--- src/rtl/x7seg_scan_decoder.sv ---
// +----------------------------------------------------------------------------+
// | x7seg_scan_decoder: recovers per-digit character codes from a multiplexed   |
// | 7-segment scan bus. Optional hex outputs: X7SEG_DEC_HEXOUT_EN. Rev 1.0      |
// +----------------------------------------------------------------------------+
`default_nettype none

module x7seg_scan_decoder #(
  parameter int STABLE_CYCLES = 16
) (
  input  logic        clk,
  input  logic        rst,
  input  logic [6:0]  a_to_g,
  input  logic [7:0]  an,
  output logic [39:0] digit_codes,
  output logic [7:0]  blank,
  output logic        cap_valid,
  output logic [2:0]  cap_idx,
  output logic        frame_done,
  output logic        err
`ifdef X7SEG_DEC_HEXOUT_EN
  ,
  output logic [31:0] hex_value,
  output logic        hex_ok
`endif
);

  localparam int CNT_W = $clog2(STABLE_CYCLES) + 1;
  localparam logic [CNT_W-1:0] CNT_LAST = CNT_W'(STABLE_CYCLES - 1);

  localparam logic [1:0] ST_IDLE     = 2'd0;
  localparam logic [1:0] ST_SETTLE   = 2'd1;
  localparam logic [1:0] ST_CAPTURED = 2'd2;

  logic [7:0]       an_s_q, an_s_d;
  logic [6:0]       seg_s_q, seg_s_d;
  logic [1:0]       state_q, state_d;
  logic [CNT_W-1:0] cnt_q, cnt_d;
  logic [7:0]       lat_an_q, lat_an_d;
  logic [6:0]       lat_seg_q, lat_seg_d;
  logic [39:0]      codes_q, codes_d;
  logic [7:0]       blank_q, blank_d;
  logic [7:0]       seen_q, seen_d;
  logic [2:0]       last_idx_q, last_idx_d;
  logic             have_last_q, have_last_d;
  logic             cap_valid_q, cap_valid_d;
  logic [2:0]       cap_idx_q, cap_idx_d;
  logic             frame_done_q, frame_done_d;
  logic             err_q, err_d;
  logic             multi_prev_q, multi_prev_d;

  logic [7:0] w_zeros;
  logic       w_one_zero;
  logic       w_multi;
  logic       w_same;
  logic [2:0] w_lat_idx;
  logic       w_eval_idle;
  logic       w_capture;

  function automatic logic [4:0] decode_seg(input logic [6:0] p);
    case (p)
      7'h40: decode_seg = 5'h00;
      7'h79: decode_seg = 5'h01;
      7'h24: decode_seg = 5'h02;
      7'h30: decode_seg = 5'h03;
      7'h19: decode_seg = 5'h04;
      7'h12: decode_seg = 5'h05;
      7'h02: decode_seg = 5'h06;
      7'h78: decode_seg = 5'h07;
      7'h00: decode_seg = 5'h08;
      7'h10: decode_seg = 5'h09;
      7'h08: decode_seg = 5'h0A;
      7'h03: decode_seg = 5'h0B;
      7'h46: decode_seg = 5'h0C;
      7'h21: decode_seg = 5'h0D;
      7'h06: decode_seg = 5'h0E;
      7'h0E: decode_seg = 5'h0F;
      7'h0B: decode_seg = 5'h10;
      7'h09: decode_seg = 5'h13;
      7'h7F: decode_seg = 5'h1F;
      default: decode_seg = 5'h1E;
    endcase
  endfunction

  assign w_zeros    = ~an_s_q;
  assign w_one_zero = (w_zeros != 8'h00) && ((w_zeros & (w_zeros - 8'd1)) == 8'h00);
  assign w_multi    = (w_zeros != 8'h00) && !w_one_zero;
  assign w_same     = (an_s_q == lat_an_q) && (seg_s_q == lat_seg_q);

  always_comb begin
    w_lat_idx = 3'd0;
    for (int i = 0; i < 8; i++) begin
      if (!lat_an_q[i]) w_lat_idx = 3'(i);
    end
  end

  always_comb begin
    an_s_d       = an;
    seg_s_d      = a_to_g;
    state_d      = state_q;
    cnt_d        = cnt_q;
    lat_an_d     = lat_an_q;
    lat_seg_d    = lat_seg_q;
    codes_d      = codes_q;
    blank_d      = blank_q;
    seen_d       = seen_q;
    last_idx_d   = last_idx_q;
    have_last_d  = have_last_q;
    cap_valid_d  = 1'b0;
    cap_idx_d    = cap_idx_q;
    frame_done_d = 1'b0;
    // A multi-select an reads as an error in every state; flag only its onset
    // so a held fault yields one pulse instead of a level.
    err_d        = w_multi && !multi_prev_q;
    multi_prev_d = w_multi;
    w_eval_idle  = 1'b0;
    w_capture    = 1'b0;

    case (state_q)
      ST_SETTLE: begin
        if (w_same) begin
          if (cnt_q == CNT_LAST) begin
            w_capture = 1'b1;
            state_d   = ST_CAPTURED;
          end else if (cnt_q < CNT_LAST) begin
            cnt_d = cnt_q + 1'b1;
          end
        end else begin
          w_eval_idle = 1'b1;
        end
      end
      ST_CAPTURED: begin
        if (!w_same) w_eval_idle = 1'b1;
      end
      default: w_eval_idle = 1'b1;
    endcase

    if (w_eval_idle) begin
      if (w_one_zero) begin
        state_d   = ST_SETTLE;
        cnt_d     = '0;
        lat_an_d  = an_s_q;
        lat_seg_d = seg_s_q;
      end else begin
        state_d = ST_IDLE;
      end
    end

    if (w_capture) begin
      // Wrapping back to a lower or equal slot closes the frame; the capture
      // itself is applied afterwards so it overrides the blanking of its slot.
      if (have_last_q && (w_lat_idx <= last_idx_q)) begin
        frame_done_d = 1'b1;
        blank_d      = ~seen_q;
        for (int i = 0; i < 8; i++) begin
          if (!seen_q[i]) codes_d[i*5 +: 5] = 5'h1F;
        end
        seen_d = 8'h00;
      end
      seen_d[w_lat_idx] = 1'b1;
      for (int i = 0; i < 8; i++) begin
        if (i == int'(w_lat_idx)) codes_d[i*5 +: 5] = decode_seg(lat_seg_q);
      end
      cap_valid_d = 1'b1;
      cap_idx_d   = w_lat_idx;
      last_idx_d  = w_lat_idx;
      have_last_d = 1'b1;
    end
  end

  always_ff @(posedge clk or posedge rst) begin
    if (rst) begin
      an_s_q       <= 8'hFF;
      seg_s_q      <= 7'h7F;
      state_q      <= ST_IDLE;
      cnt_q        <= '0;
      lat_an_q     <= 8'hFF;
      lat_seg_q    <= 7'h7F;
      codes_q      <= {8{5'h1F}};
      blank_q      <= 8'hFF;
      seen_q       <= 8'h00;
      last_idx_q   <= 3'd0;
      have_last_q  <= 1'b0;
      cap_valid_q  <= 1'b0;
      cap_idx_q    <= 3'd0;
      frame_done_q <= 1'b0;
      err_q        <= 1'b0;
      multi_prev_q <= 1'b0;
    end else begin
      an_s_q       <= an_s_d;
      seg_s_q      <= seg_s_d;
      state_q      <= state_d;
      cnt_q        <= cnt_d;
      lat_an_q     <= lat_an_d;
      lat_seg_q    <= lat_seg_d;
      codes_q      <= codes_d;
      blank_q      <= blank_d;
      seen_q       <= seen_d;
      last_idx_q   <= last_idx_d;
      have_last_q  <= have_last_d;
      cap_valid_q  <= cap_valid_d;
      cap_idx_q    <= cap_idx_d;
      frame_done_q <= frame_done_d;
      err_q        <= err_d;
      multi_prev_q <= multi_prev_d;
    end
  end

  assign digit_codes = codes_q;
  assign blank       = blank_q;
  assign cap_valid   = cap_valid_q;
  assign cap_idx     = cap_idx_q;
  assign frame_done  = frame_done_q;
  assign err         = err_q;

`ifdef X7SEG_DEC_HEXOUT_EN
  logic [31:0] hex_value_q, hex_value_d;
  logic        hex_ok_q, hex_ok_d;

  // Blank slots (code 1F) do not spoil hex_ok; only real non-hex glyphs do.
  always_comb begin
    hex_value_d = 32'h0;
    hex_ok_d    = 1'b1;
    for (int i = 0; i < 8; i++) begin
      if (codes_d[i*5 +: 5] <= 5'h0F) begin
        hex_value_d[i*4 +: 4] = codes_d[i*5 +: 4];
      end else if (codes_d[i*5 +: 5] != 5'h1F) begin
        hex_ok_d = 1'b0;
      end
    end
  end

  always_ff @(posedge clk or posedge rst) begin
    if (rst) begin
      hex_value_q <= 32'h0;
      hex_ok_q    <= 1'b1;
    end else begin
      hex_value_q <= hex_value_d;
      hex_ok_q    <= hex_ok_d;
    end
  end

  assign hex_value = hex_value_q;
  assign hex_ok    = hex_ok_q;
`endif

endmodule

`default_nettype wire

--- config.mk ---
export PLATFORM = asap7
export DESIGN_NAME = x7seg_scan_decoder
export DESIGN_NICKNAME = d
export VERILOG_FILES = /design/src/rtl/x7seg_scan_decoder.sv
export SDC_FILE = /design/constraint.sdc
export NUM_CORES = 1
export LEC_CHECK = 0
export BUFFER_PORTS_ARGS = -buffer_cell BUFx2_ASAP7_75t_R
export CAP_MARGIN = 20
export CORE_ASPECT_RATIO = 1.1
export CORE_UTILIZATION = 55
export CORNER = TC
export CTS_CLUSTER_SIZE = 40
export DETAILED_ROUTE_END_ITERATION = 7
export PLACE_DENSITY = 0.77
export SLEW_MARGIN = 20
export SYNTH_ARGS = -nofsm -noshare
export SYNTH_HDL_FRONTEND = slang
export SYNTH_SLANG_ARGS = --single-unit
--- constraint.sdc ---
# times in ps, capacitances in fF
create_clock -name clk -period 660 [get_ports clk]
set_input_delay 66 -clock clk [delete_from_list [all_inputs] [get_ports clk]]
set_output_delay 66 -clock clk [all_outputs]
set_load 1 [all_outputs]
==> flow_summary.toml, run 1 <==
[outcome]
status = "finished, final reports clean"

[power]
pwr_density_cell_nw_per_um2 = 4230
p_leak_nw = 65.3
vdd_drop_max_v = 0.00200

[min_path]
min_from = "a_to_g[1]"
holdPathEnd = "seg_s_q[1]$_DFF_PP1_"
hold_path.class = "primary input to register"
hold_depth = 2

[grt]
grt_overflow = 0
grt_max_degree = 102
grt_pass1_wl_um = 2400
grt_pass1_vias = 4802
grt_usage_pct = 9.60

[clock_tree]
clockBufferDepth = 2
clk_pin_slew_ps = 27
post-cts-setup-buffers = 0
cts_root_buf = "BUFx4"
h-tree-depth = 3
cts_tree = "built"
insertion_delay_ps = 67
cts_made_buffers = 9
clock_sinks = 101
cts_resized = 0

[critical_path]
cp_data_arrival_time_ps = 473
cp_slowest_stage_delay_ps = 104
regToRegEndpoint = "lat_seg_q[3]$_DFFE_PP1P_"
worstSetupPathType = "register to register"
ff2ff_path_depth = 6
path_cells = "XOR2x2 -> OR4x1 -> NOR2x2 -> AO32x1 -> NOR2x2 -> AOI21x1"
r2r-start = "lat_seg_q[0]$_DFFE_PP1P_"
cp_max_fo = 19
worst_path_max_delay_cell = "DFFASRHQNx1"
cp-start-kind = "register"
cp-end-kind = "register"
ff2ff_setup_slack_ps = 233
critPathTopFamily = "simple AND/OR/NAND/NOR gates"
crit_buf_inv = 0
critPathRequiredTime_ps = 706
cp_common_cell = "NOR2x2"

[yosys]
ys_seq_elements = 101
yosys.area.top_type = "DFFASRHQNx1"
ys_seq_area_share_pct = 49.2
synthesis.area_um2 = 77.8
synth_warnings = 1
synth_area_per_cell_um2 = 0.158
synthTopCellsByArea = "DFFASRHQNx1 (49%), AOI22x1 (7.5%), INVx1 (4.7%)"
syn-instance-count = 492
synth_top_area_share_pct = 49.2
synthDistinctLibCells = 39

[routing]
dr.pass1.iters = 4
drt_iter0_markers = 113
ant_nets = 0
drt-wirelength-per-cell_um = 1.93
wl_m4_um = 128
routed_wl_um = 1460
drt-m2-wl_um = 500
drc_errors = 0
wl_m3_um = 791
via_per_inst = 6.90
vias = 5233

[floorplanning]
initial_core_util_pct = 56.7
fp.dieW_um = 13.3
die_area_um2 = 193
pin_count = 71
coreArea_um2 = 137
rows = 45
die_y_um = 14.5

[sta]
slew_viol_final = 0
fmax_ghz = 2.34
finalSetupTns_ps = 0
clock_skew_ps = 4.64
tightest_slew_ps = 264
rsz0062_at_grt = "no"
finalHoldViolCount = 0
min_period_ps = 427
fin_crit_sh_pct = 64.6
relSlewSlack_pct = 17.5
setup_viol = 0

[flow_run]
drv_cap = 0

[placement]
dpl.hpwl_um = 1060
port_buffers = 70
routabilityCongestion = 0.568

[layout]
fill_cells = 703
nNetsFinal = 682
drive_gt1_share_pct = 30.2
utilization_pct = 65.9
diodes = 0
synthToLayoutAreaGrowth_pct = 16.2
[layout make-up]
| cell class | instances | area (um^2) | area share (%) |
|---|---|---|---|
| tie | 101 | 4.42 | 4.89 |
| clock buffer | 12 | 1.50 | 1.66 |
| tap | 90 | 2.62 | 2.90 |
| sequential | 101 | 38.3 | 42.4 |
| clock inverter | 2 | 0.190 | 0.210 |
| multi-input combinational | 281 | 33.2 | 36.8 |
| timing repair buffer | 86 | 6.34 | 7.02 |
| inverter | 85 | 3.79 | 4.19 |
[flip-flops by register name, summed over array words and instances, names as in the netlist, 2 cells and up]
register	count
lat_an_q	8
blank	8
lat_seg_q	7
seen_q	8
cnt_q	5
state_q	2
cap_idx	3
an_s_q	8
digit_codes	40
seg_s_q	7
[worst reg2reg max path, delay by kind of cell (launching register included)]
kind	cells	stage delay (ps)
flops	1	104
compound gates	2	109
simple gates	3	148
xor+xnor	1	45
[per-stage QoR]
stage,hold WS (ps),setup WS [ps],instance area (um^2),instances,power [mW]
after global placement,57.1,250,87.6,729,0.279
after CTS,10.2,238,90.4,758,0.382
final,13.1,233,90.4,758,0.382
after floorplan,55.3,76.0,82.1,592,0.276
after global routing,6.50,219,90.4,758,0.396
after detailed placement,57.4,242,87.6,729,0.281
[cells in the mapped netlist]
cell,n
OR5x1,5
AND5x1,8
AO32x1,1
AO211x2,1
OAI21x1,11
AND3x1,9
TIEHIx1,1
NOR3x1,3
INVx1,84
AO221x1,1
AO21x1,21
BUFx6f,3
XNOR2x2,2
AOI21x1,18
AND2x2,17
BUFx3,6
AND2x4,1
BUFx2,13
XNOR2x1,1
NAND2x2,3
OA211x2,4
OA31x2,9
BUFx12f,2
XOR2x2,17
OR3x1,10
MAJx2,2
OR4x1,14
NAND2x1,8
DFFASRHQNx1,101
OR2x2,10
OR4x2,1
INVx4,1
OA21x2,31
NOR2x2,2
NOR2x1,9
AOI22x1,40
AND4x1,16
NAND3x1,1
AOI211x1,5
[repair_timing]
| action | in CTS | in global routing |
|---|---|---|
| hold buffers | 15 | 0 |
| endpoints found under the hold margin | 15 | 0 |
| setup endpoints to repair | 0 | 0 |
[power by group]
part | leakage [nW] | total (mW) | switching, mW | internal (mW)
Combinational | 47.8 | 0.125 | 0.0741 | 0.0507
Sequential | 15.4 | 0.155 | 0.0270 | 0.129
Clock | 2.16 | 0.102 | 0.0578 | 0.0441
[logic make-up after synthesis]
kind of cell	synth area share (%)
simple gates	15.1
compound gates	23.2
fa+ha+maj	0.338
other cells	0.0563
xor+xnor	4.14
buf+inv	7.97
flops	49.2
[worst max-delay path by stage]
stage / end / slack, ps / start / depth (start not counted)
2_1_floorplan: an_s_q[0]$_DFF_PP1_ / 76 / rst / 1
3_3_place_gp: lat_seg_q[4]$_DFFE_PP1P_ / 250 / lat_seg_q[0]$_DFFE_PP1P_ / 6
3_5_place_dp: lat_seg_q[5]$_DFFE_PP1P_ / 242 / lat_seg_q[0]$_DFFE_PP1P_ / 6
4_1_cts: lat_seg_q[3]$_DFFE_PP1P_ / 238 / lat_seg_q[0]$_DFFE_PP1P_ / 6
5_1_grt: cnt_q[3]$_DFF_PP0_ / 219 / lat_seg_q[0]$_DFFE_PP1P_ / 6
6_report: lat_seg_q[3]$_DFFE_PP1P_ / 233 / lat_seg_q[0]$_DFFE_PP1P_ / 6
[cell usage in the layout (no fill, tap or decap), types with 17 or more instances in the layout]
| master | Yosys | layout |
|---|---|---|
| AO21x1 | 21 | 21 |
| DFFASRHQNx1 | 101 | 101 |
| BUFx2 | 13 | 85 |
| XOR2x2 | 17 | 17 |
| OA21x2 | 31 | 31 |
| AND2x2 | 17 | 17 |
| AOI21x1 | 18 | 18 |
| INVx1 | 84 | 83 |
| AOI22x1 | 40 | 40 |
| TIEHIx1 | 1 | 101 |
[metal layers]
metal  GRT usage, %  vias up  share of wire [%]
M1                -     1943                  -
M2             20.8     2910                 34
M3             20.6      329                 54
M4             2.39       51                8.8
M5             3.06        0                2.7
M6                0        0                  0
M7                0        -                  0
Power figures use the tool's default switching activity.
==> inputs of run 2 (changes only) <==
ABC_AREA = 1   (was unset)
CORE_UTILIZATION = 54   (was 55)
PLACE_DENSITY = 0.79   (was 0.77)
clock period = 378 ps   (was 660 ps; I/O delays follow)
==> run 2 against run 1 <==
Against the previous run:
- clock power up 57%
- synthesized cell count is 26% higher
- clock-buffer cell count increased by 1
- sequential power grew 47%
- flip-flop and latch count is the same
- clock skew is essentially flat
==> flow_summary.toml, run 2 <==
[outcome]
status = "finished, final reports clean"

[power]
p_leak_nw = 79.6
pwr_density_cell_nw_per_um2 = 5880
vdd_drop_max_v = 0.00227

[yosys]
yosysMostFrequentCell = "INVx1"
synth_warnings = 1
yosys.area.top_type = "DFFASRHQNx1"
ys_seq_elements = 101
async_flop_share_pct = 100
synth_area_per_cell_um2 = 0.141
synthesis.area_um2 = 86.9
synthTopCellsByArea = "DFFASRHQNx1 (44%), OAI21x1 (15%), NOR2x1 (7.3%)"
synth-main-ff-cell = "DFFASRHQNx1"
ys_seq_area_share_pct = 44.0
synthDistinctLibCells = 31
ys_top_cells_by_count = "INVx1 (111), OAI21x1 (109), DFFASRHQNx1 (101)"
syn-instance-count = 618
synth_top_area_share_pct = 44.0

[routing]
routed_wl_um = 1620
drt_iter0_markers = 108
via_per_inst = 6.19
wl_m4_um = 133
drc_errors = 0
wl_m3_um = 930
dr.pass1.iters = 6
drt-wirelength-per-cell_um = 1.71
drt-m2-wl_um = 518
ant_nets = 0
vias = 5862

[critical_path]
cp-end-kind = "register"
cp_max_fo = 43
cp-start-kind = "register"
cp_data_arrival_time_ps = 431
crit_buf_inv = 2
critPathTopFamily = "simple AND/OR/NAND/NOR gates"
critPathRequiredTime_ps = 438
cp_slowest_stage_delay_ps = 89
worstSetupPathType = "register to register"
ff2ff_setup_slack_ps = 8
path_cells = "XNOR2x1 -> NAND2x1 -> NOR2x1 -> NAND2x2 -> NOR2x2 -> NAND2x2 -> BUFx8 -> NOR2x2 -> INVx2 -> OAI21x1"
worst_path_max_delay_cell = "DFFASRHQNx1"

[layout]
final_cells = 947
nNetsFinal = 865
fill_cells = 777
largest_reg_flops = 40
layout_commonest_cell = "BUFx2"
drive_gt1_share_pct = 23.0
synthToLayoutAreaGrowth_pct = 20.5
layout_common_cells = "BUFx2 (114), INVx1 (110), OAI21x1 (109)"
postLayoutCellArea_um2 = 105
diodes = 0

[placement]
routabilityCongestion = 0.545
place_area_um2 = 99.7
port_buffers = 70
placedCellCount = 886
dpl.hpwl_um = 1250

[sta]
min_period_ps = 370
fin_crit_sh_pct = 98.0
finalHoldViolCount = 0
rsz0062_at_grt = "no"
clock_skew_ps = 4.68
tightest_slew_ps = 144
slew_viol_final = 0
relSlewSlack_pct = 55.0
fmax_ghz = 2.70
finalSetupTns_ps = 0
setup_viol = 0

[clock_tree]
cts_tree = "built"
clockBufferDepth = 2
h-tree-depth = 3
insertion_delay_ps = 66
cts_root_buf = "BUFx4"
clk_pin_slew_ps = 27
cts_made_buffers = 9
clock_sinks = 101

[grt]
grt_usage_pct = 9.39
grt_pass1_wl_um = 2580
grt_max_degree = 48
grt_overflow = 0
grt_pass1_vias = 5515

[floorplanning]
die_area_um2 = 216
pin_count = 71
coreArea_um2 = 156
rows = 48
die_y_um = 15.3
fp.dieW_um = 14.1
initial_core_util_pct = 55.7

[flow_run]
drv_cap = 0

[min_path]
hold_path.class = "primary input to register"
## run 2: repair_timing
action	in CTS	in global routing
endpoints found under the setup margin	0	13
setup buffers	0	6
hold endpoints to repair	23	10
hold buffers	31	10
resized for setup	0	1
## run 2: cells by family (layout without fill, tap and decap cells)
kind of cell / Yosys count / in the layout / share of synthesized area [%]
other: 1 / 101 / 0.0503
AOI/OAI and AO/OA: 145 / 145 / 19.1
xor gates and xnor gates: 17 / 17 / 3.27
and+or+nand+nor: 218 / 218 / 25.5
buffers and inverters: 136 / 269 / 8.00
DFF: 101 / 101 / 44.0
## run 2: final timing paths
| check | startpoint | to | cells after the start |
|---|---|---|---|
| max reg2reg | lat_seg_q[1]$_DFFE_PP1P_ | digit_codes[15]$_DFFE_PP1P_ | 10 |
| max | lat_seg_q[1]$_DFFE_PP1P_ | digit_codes[15]$_DFFE_PP1P_ | 10 |
| max in group asynchronous | rst | digit_codes[2]$_DFFE_PP1P_ | 4 |
| min reg2reg | have_last_q$_DFFE_PP0P_ | have_last_q$_DFFE_PP0P_ | 1 |
| min in group asynchronous | rst | seen_q[7]$_DFFE_PP0P_ | 3 |
| min | a_to_g[4] | seg_s_q[4]$_DFF_PP1_ | 3 |
## run 2: stage by stage
stage | setup WS (ps) | hold WS [ps] | total power, mW | util [%]
floorplan | 23.1 | 27.4 | 0.414 | -
global placement | 19.2 | 43.2 | 0.443 | 63.9
detailed placement | 13.0 | 43.3 | 0.447 | 63.9
CTS | 10.1 | 0.279 | 0.608 | 66.2
global route | 0.232 | 0.0418 | 0.639 | 67.1
finish | 7.52 | 4.59 | 0.616 | 67.1
## run 2: final cells by class
class / instances / area, um^2 / share of cell area, %
inverters: 115 / 5.16 / 4.93
flip-flops and latches: 101 / 38.3 / 36.5
repair buffers: 140 / 11.0 / 10.5
well taps: 96 / 2.80 / 2.67
clock inverters: 1 / 0.0875 / 0.0835
tie cells: 101 / 4.42 / 4.22
multi-input cells: 380 / 41.7 / 39.8
clock buffers: 13 / 1.34 / 1.28
## run 2: worst min-delay path, stage by stage
cell and delay, ps:
BUFx2 15, BUFx2 17, BUFx2 17
## run 2: per-layer routing
metal	vias up	global-route usage (%)	part of all wire [%]
M7	-	0	0
M6	0	0	0
M5	0	2.59	2.1
M4	38	2.27	8.2
M3	297	21.8	58
M2	3252	18.7	32
M1	2275	-	-
## run 2: report_power, final
group | internal [mW] | leakage (nW) | switching, mW | total, mW
clock network | 0.0632 | 1.69 | 0.0968 | 0.160
registers | 0.208 | 15.1 | 0.0200 | 0.228
logic | 0.0805 | 62.8 | 0.147 | 0.227
==> inputs of run 3 (changes only) <==
CORE_UTILIZATION = 55   (was 54)
PLACE_DENSITY = 0.77   (was 0.79)
clock period = 444 ps   (was 378 ps; I/O delays follow)
==> run 3 against run 2 <==
Against the previous run:
- register-to-register slack better by 32 ps
- critical endpoint unchanged
- cell count is 3.1% lower
- largest power group unchanged
- via count is 2.0% lower
- first-iteration DRC count is 13% higher
- sequential power is 11% lower
- non-clock buffer count is 30 lower
- routed wire length is 5.0% lower
- flip-flop and latch count stayed put
- global-route usage is 0.081 points lower
==> flow_summary.toml, run 3 (synthesized netlist as in run 2, its figures left out) <==
[clock_tree]
cts_made_buffers = 9
insertion_delay_ps = 66
clock_sinks = 101
clk_pin_slew_ps = 27
h-tree-depth = 3
cts_root_buf = "BUFx4"
clockBufferDepth = 2
cts_tree = "built"
post-cts-setup-buffers = 0

[routing]
drt_iter0_markers = 122
ant_nets = 0
routed_wl_um = 1540
vias = 5742
via_per_inst = 6.25
drc_errors = 0
dr.pass1.iters = 2
drt-wirelength-per-cell_um = 1.67

[sta]
fin_crit_sh_pct = 91.1
min_period_ps = 404
finalHoldViolCount = 0
setup_viol = 0
finalSetupTns_ps = 0
relSlewSlack_pct = 54.9
rsz0062_at_grt = "no"
holdWs_ps = 9.22
fin_ws_ps = 39.7
fmax_ghz = 2.47
clock_skew_ps = 4.60
slew_viol_final = 0
tightest_slew_ps = 144

[critical_path]
cp-end-kind = "register"
worstSetupPathType = "register to register"
cp-start-kind = "register"
cp_max_fo = 43
critPathRequiredTime_ps = 504
cp_data_arrival_time_ps = 465

[grt]
grt_usage_pct = 9.31
grt_pass1_wl_um = 2560
grt_pass1_vias = 5450
grt_max_degree = 63
grt_overflow = 0

[layout]
final_cells = 918
fill_cells = 807
largest_reg_flops = 40
synthToLayoutAreaGrowth_pct = 17.9
layout_common_cells = "INVx1 (110), OAI21x1 (109), DFFASRHQNx1 (101), TIEHIx1 (101), BUFx2 (101)"
drive_gt1_share_pct = 20.3
layout_commonest_cell = "INVx1"
diodes = 0
nNetsFinal = 835

[floorplanning]
coreArea_um2 = 155
die_y_um = 15.2
fp.dieW_um = 14.0
die_area_um2 = 212
rows = 48
initial_core_util_pct = 56.2
pin_count = 71

[power]
switching_share_pct = 42.6
switching_power_mw = 0.223
p_clk_share_pct = 29.9
pwr_density_cell_nw_per_um2 = 5110
seq_power_share_pct = 38.9
p_int_mw = 0.300
combPwrFrac_pct = 31.1
vdd_drop_max_v = 0.00202
p_leak_nw = 76.2

[min_path]
hold_path.class = "primary input to register"

[flow_run]
drv_cap = 0

[placement]
pre_cts_ws_ps = 51.0
placedCellCount = 872
routabilityCongestion = 0.554
port_buffers = 70
dpl.hpwl_um = 1190

[outcome]
status = "finished, final reports clean"
[run 3: cell count changes in the layout (fill, tap and decap cells not counted), sizes merged]
cell	delta
BUF	-30
INV	+1
[run 3: through the flow]
stage,util [%],total power [mW],instance area [um^2]
finish,66.3,0.524,102
detailed placement,63.6,0.369,98.4
global placement,63.6,0.366,98.4
global route,66.3,0.543,102
CTS,66.2,0.526,102
floorplan,-,0.353,91.3
[run 3: power by group through the flow]
stage / logic [mW] / registers [mW] / clock network, mW
floorplan: 0.159 / 0.193 / 0
global placement: 0.157 / 0.209 / 0
detailed placement: 0.159 / 0.210 / 0
CTS: 0.163 / 0.204 / 0.159
global route: 0.171 / 0.205 / 0.166
finish: 0.163 / 0.204 / 0.157
[run 3: critical path: stages (launching register included)]
cell,delay (ps)
DFFASRHQNx1,107
XNOR2x1,38
NAND2x1,18
NOR2x1,16
NAND2x2,23
NOR2x2,18
NAND2x2,23
BUFx6f,39
NOR2x2,42
INVx2,23
OAI21x1,12
[run 3: layer usage]
layer	track usage (%)	vias up	wire length (um)	part of all wire (%)
M1	-	2221	-	-
M2	18.9	3202	517	34
M3	21.4	276	868	57
M4	1.99	43	108	7.0
M5	2.67	0	41	2.7
M6	0	0	0	0
M7	0	-	0	0
[run 3: what timing repair did]
action / in CTS / in global routing
hold endpoints to repair: 15 / 1
hold buffers: 30 / 1
resized for setup: 0 / 0
[run 3: area by class of cell]
type	count	area, um^2	share of cell area, %
Tie cell	101	4.42	4.31
Tap cell	96	2.80	2.73
Inverter	115	5.16	5.04
Sequential cell	101	38.3	37.4
Multi-Input combinational cell	380	41.7	40.7
Clock buffer	13	1.65	1.61
Timing Repair Buffer	110	8.33	8.12
Clock inverter	2	0.175	0.171
[run 3: worst paths after layout]
path	start	to	slack, ps	cells after the start
worst max-delay path	lat_an_q[7]$_DFFE_PP1P_	digit_codes[15]$_DFFE_PP1P_	40	10
worst min-delay path	an[1]	an_s_q[1]$_DFF_PP1_	9	3
worst max register to register	lat_an_q[7]$_DFFE_PP1P_	digit_codes[15]$_DFFE_PP1P_	40	10
worst min register to register	have_last_q$_DFFE_PP0P_	have_last_q$_DFFE_PP0P_	57	1
max in group asynchronous	rst	digit_codes[26]$_DFFE_PP1P_	277	4
min in group asynchronous	rst	err$_DFF_PP0_	20	3
